## config.mk

```make
export PLATFORM = asap7
export DESIGN_NAME = y_update_engine
export DESIGN_NICKNAME = d
export VERILOG_FILES = /design/src/rtl/y_update_engine.sv
export SDC_FILE = /design/constraint.sdc
export NUM_CORES = 1
export LEC_CHECK = 0
export BUFFER_PORTS_ARGS = -buffer_cell BUFx3_ASAP7_75t_R
export CAP_MARGIN = 0
export CORE_MARGIN = 2.5
export CORE_UTILIZATION = 60
export CORNER = WC
export CTS_CLUSTER_DIAMETER = 40
export CTS_CLUSTER_SIZE = 14
export DETAILED_ROUTE_END_ITERATION = 8
export GPL_TIMING_DRIVEN = 0
export PLACE_DENSITY = 0.81
export RECOVER_POWER = 100
export SLEW_MARGIN = 40
export SYNTH_ARGS = -nofsm -noshare
export SYNTH_HDL_FRONTEND = slang
export SYNTH_SLANG_ARGS = --single-unit
```

## constraint.sdc

```tcl
# times in ps, capacitances in fF
create_clock -name clock -period 1280 [get_ports clock]
set_input_delay 128 -clock clock [delete_from_list [all_inputs] [get_ports clock]]
set_output_delay 128 -clock clock [all_outputs]
set_load 1 [all_outputs]
```

## src/rtl/y_update_engine.sv

```systemverilog
// Complex accumulate engine: loads a {real,imag} base Y entry and applies up to MAX_TERMS streamed deltas.
// Optional feature macro SATURATE_EN: per-component clamping with sticky ovf; otherwise modulo wrap, ovf=0.
module y_update_engine #(
  parameter int HALF_W    = 24,
  parameter int MAX_TERMS = 4,
  parameter int CNT_W     = 3
) (
  input  logic                clock,
  input  logic                reset,
  input  logic                execute_en,
  input  logic                start,
  input  logic [2*HALF_W-1:0] y_base,
  input  logic [CNT_W-1:0]    n_terms,
  input  logic                delta_valid,
  output logic                delta_ready,
  input  logic [2*HALF_W-1:0] delta_val,
  input  logic                delta_sub,
  output logic [2*HALF_W-1:0] y_out,
  output logic                done,
  output logic                busy,
  output logic                ovf
);

  typedef enum logic [1:0] {IDLE, ACC, DONE} state_t;

  localparam logic [CNT_W-1:0] MAX_CNT = CNT_W'(MAX_TERMS);

`ifdef SATURATE_EN
  localparam logic [HALF_W-1:0] POS_LIM = {1'b0, {(HALF_W-1){1'b1}}};
  localparam logic [HALF_W-1:0] NEG_LIM = {1'b1, {(HALF_W-1){1'b0}}};

  // One guard bit is enough: sum/difference of two HALF_W-bit values fits in HALF_W+1.
  function automatic logic [HALF_W:0] widen(input logic [HALF_W-1:0] a, input logic [HALF_W-1:0] b,
                                            input logic sub);
    return sub ? {a[HALF_W-1], a} - {b[HALF_W-1], b} : {a[HALF_W-1], a} + {b[HALF_W-1], b};
  endfunction

  function automatic logic step_ovf(input logic [HALF_W-1:0] a, input logic [HALF_W-1:0] b,
                                    input logic sub);
    logic [HALF_W:0] wide;
    wide = widen(a, b, sub);
    return wide[HALF_W] ^ wide[HALF_W-1];
  endfunction

  function automatic logic [HALF_W-1:0] step(input logic [HALF_W-1:0] a, input logic [HALF_W-1:0] b,
                                             input logic sub);
    logic [HALF_W:0] wide;
    wide = widen(a, b, sub);
    if (wide[HALF_W] ^ wide[HALF_W-1]) return wide[HALF_W] ? NEG_LIM : POS_LIM;
    return wide[HALF_W-1:0];
  endfunction
`else
  function automatic logic [HALF_W-1:0] step(input logic [HALF_W-1:0] a, input logic [HALF_W-1:0] b,
                                             input logic sub);
    return sub ? a - b : a + b;
  endfunction
`endif

  state_t             state_reg;
  logic [HALF_W-1:0]  acc_re_reg, acc_im_reg;
  logic [CNT_W-1:0]   count_reg, n_lat_reg;
  logic [HALF_W-1:0]  next_re, next_im;
  logic [CNT_W-1:0]   count_inc, n_clamped;
  logic               handshake;

  assign next_re     = step(acc_re_reg, delta_val[2*HALF_W-1:HALF_W], delta_sub);
  assign next_im     = step(acc_im_reg, delta_val[HALF_W-1:0], delta_sub);
  assign count_inc   = count_reg + 1'b1;
  assign n_clamped   = (n_terms > MAX_CNT) ? MAX_CNT : n_terms;
  assign delta_ready = (state_reg == ACC) && execute_en;
  assign handshake   = delta_valid && delta_ready;

`ifdef SATURATE_EN
  logic ovf_reg;
  logic ovf_step;
  assign ovf_step = step_ovf(acc_re_reg, delta_val[2*HALF_W-1:HALF_W], delta_sub)
                  | step_ovf(acc_im_reg, delta_val[HALF_W-1:0], delta_sub);
  assign ovf = ovf_reg;
`else
  assign ovf = 1'b0;
`endif

  always_ff @(posedge clock) begin
    if (!reset) begin
      state_reg  <= IDLE;
      acc_re_reg <= '0;
      acc_im_reg <= '0;
      count_reg  <= '0;
      n_lat_reg  <= '0;
      y_out      <= '0;
      done       <= 1'b0;
      busy       <= 1'b0;
`ifdef SATURATE_EN
      ovf_reg    <= 1'b0;
`endif
    end else begin
      done <= 1'b0;
      case (state_reg)
        IDLE: begin
          if (start && execute_en) begin
            acc_re_reg <= y_base[2*HALF_W-1:HALF_W];
            acc_im_reg <= y_base[HALF_W-1:0];
            count_reg  <= '0;
            n_lat_reg  <= n_clamped;
            busy       <= 1'b1;
`ifdef SATURATE_EN
            ovf_reg    <= 1'b0;
`endif
            // A zero-term update completes straight away with the base value as result.
            if (n_clamped == '0) begin
              y_out     <= y_base;
              done      <= 1'b1;
              state_reg <= DONE;
            end else begin
              state_reg <= ACC;
            end
          end
        end
        ACC: begin
          if (handshake) begin
            acc_re_reg <= next_re;
            acc_im_reg <= next_im;
            count_reg  <= count_inc;
`ifdef SATURATE_EN
            ovf_reg    <= ovf_reg | ovf_step;
`endif
            if (count_inc == n_lat_reg) begin
              y_out     <= {next_re, next_im};
              done      <= 1'b1;
              state_reg <= DONE;
            end
          end
        end
        DONE: begin
          busy      <= 1'b0;
          state_reg <= IDLE;
        end
        default: state_reg <= IDLE;
      endcase
    end
  end

endmodule

```

==> metrics.txt <==
first-pass GRT wire length=6290 µm; library cells used by synthesis=between 40 and 50; Final Cell Area=176 µm²; Most common cell on crit path=BUFx2; CTS Buf Count=9; crit-path max FO=10; most frequent cells in the layout=192 x BUFx2, 122 x INVx1, 106 x DFFHQNx1; Final Hold Fails=0; vias per cell=7.96; fin crit period=~1000 ps; dpl cells=1644; Top Ports=157; Power Density=1560 nW/µm²; Slew @ Worst Pin=130 ps; Clock Latency Late Sink=106 ps; DR vias=about 13000; Yosys reg bits=106; max reg flops=48; vias in the first global route=roughly 12000; Die Ht=approximately 21 µm; DRT Pass-1 Iters=4; largest net degree at the start of global routing=20; count of pins over their slew limit=0; WP buf/inv=7; delay-heaviest family, CP=buffers and inverters; VDD IR max=around 0.90 mV; Max Cap Violations=0; wire per inst=2.57 µm; pre-CTS WS=152 ps; Reg clk slew, reported paths=approximately 56 ps; P&R area growth vs syn=10.7%; CP peak stage delay=79 ps; GR Util All Layers=10.8%; Post-CTS Setup Inserts=0; filler instances=about 1500; synthesized net count=1490; Max Root-Sink Buffers=2; GRT overflow=0; final WL=4260 µm; clk sinks=106; post-synthesis sequential area ratio=19.4%; H-Tree Depth=3; post_cts resized=0; GPL Wtd Cong=0.595; HPWL after DPL=3480 µm; CP arrival=between 1000 and 1500 ps; Hold Slack=74.1 ps; Fmax=0.965 GHz; Crit path required time=1362 ps; Hold Path Class=primary input to flip-flop; Residual DRC=0; async set or reset register ratio after synthesis=0%; placement row count=59; mapped cell area=159 µm²; full die area=453 µm²; Area after DPL=roughly 180 µm²; CTS tree=done; worst-path cell chain=BUFx2 -> INVx1 -> BUFx2 -> BUFx2 -> BUFx2 -> NAND2x1 -> XNOR2x2 -> FAx1 -> INVx1 -> OA211x2 -> OR3x1 -> AO211x2 -> AND5x1 -> OA21x2 -> AO21x1 -> AO21x1 -> OA211x2 -> NOR2x1 -> OA211x2 -> BUFx2; clk_skew=10.3 ps; Die W=around 21 µm; Mapped Cells=1383; IO buf count=143; Max-slew headroom=between 50% and 60%; share of cells above drive strength 1=51.5%; crit end category=flip-flop; Final period util=80.9%; leakage power=2180 nW; Tot Pwr=0.275 mW; ant diodes=0; slowest CP cell=BUFx2; Initial Util=61.5%; commonest non-fill, non-tap cell in the layout=BUFx2; post-route insts no fill=1659; Initial DRC Count=approximately 340; # nets final=roughly 1600; RSZ-0062 raised after global routing=false; clk root buf=BUFx4; setup TNS=0 ps; CTS Hold Bufs=0; synth warn=1; main flop type after synthesis=DFFHQNx1; outcome=completed; kind of critical path=primary input to flip-flop; core utilization of the finished layout=68.1%; post-route ant nets=0; Core Area=259 µm²; Syn Area/Cell=0.115 µm²; final setup margin=244 ps; Setup-failing EPs final=0; type of origin of the critical path=primary input
-- cells by family after synthesis --
kind of cell,synth area share [%]
xor+xnor,11.7
flops,19.4
other cells,0.0275
fa+ha+maj,2.15
simple gates,27.5
buf+inv,10.7
compound gates,28.5
-- layout make-up --
class                   instances  area (µm²)  area share (%)
tie cells                       1      0.0437          0.0248
repair buffers                143        11.8            6.66
clock buffers                   9       0.919           0.521
flip-flops and latches        106        30.9            17.5
well taps                     118        3.44            1.95
clock inverters                 6        1.06           0.603
plain buffers                 153        11.6            6.56
multi-input cells            1001         111            63.1
inverters                     122        5.34            3.03
-- worst reg2reg max path: stages (launching register included) --
cell	delay [ps]
DFFHQNx1	114
AND2x2	53
FAx1	59
INVx1	33
OA211x2	59
OR3x1	57
AO211x2	39
AND5x1	51
OA21x2	55
AO21x1	47
AO21x1	36
OA211x2	60
NOR2x1	23
OA211x2	43
BUFx2	27
-- worst paths after layout --
| kind | startpoint | endpoint | slack [ps] | cells after the start |
|---|---|---|---|---|
| max | delta_sub | y_out[44] | 244 | 20 |
| min | y_base[16] | acc_im_reg[16] | 74 | 4 |
| max reg2reg | acc_re_reg[0] | y_out[44] | 502 | 14 |
| min reg2reg | y_out[15] | y_out[15] | 99 | 2 |
-- power breakdown --
part	switching [mW]	internal (mW)	leakage, nW
combinational	0.0628	0.0740	1870
clock	0.0300	0.0131	27.9
sequential	0.00620	0.0870	284
total	0.0990	0.174	2180
-- routing by layer --
layer  track usage [%]  up-vias  wire length (µm)
M5                3.83        6               230
M2                23.0     7087              1450
M1                   -     5044                 -
M6                   0        0                 1
M4                2.98      154               493
M7                   0        -                 0
M3                22.7      911              2090
-- Yosys cell counts (3+ instances only) --
master	instances	share of area (%)
AND4x1	10	0.64
AO21x1	103	5.7
XNOR2x2	82	8.3
AO211x2	8	1.2
OR4x1	37	2.4
BUFx6f	3	0.27
NAND3x1	6	0.60
INVx1	122	3.3
OR2x2	48	2.6
BUFx3	13	0.71
XOR2x2	31	3.1
OA211x2	90	6.6
OA21x2	93	6.0
AND3x1	58	3.2
NAND2x1	94	5.2
AOI21x1	17	1.2
AOI211x1	11	1.2
NOR2x1	46	2.5
OR5x1	7	0.51
DFFHQNx1	106	19
AND5x1	3	0.22
AO32x1	9	0.66
MAJx2	23	1.9
AO221x1	8	0.73
BUFx2	135	6.2
OAI21x1	19	1.4
AND2x2	77	4.2
OA31x2	20	2.7
OR3x1	65	3.6
XNOR2x1	3	0.33
NOR3x1	17	1.7
Note: power is estimated with default switching activity, not from simulation.
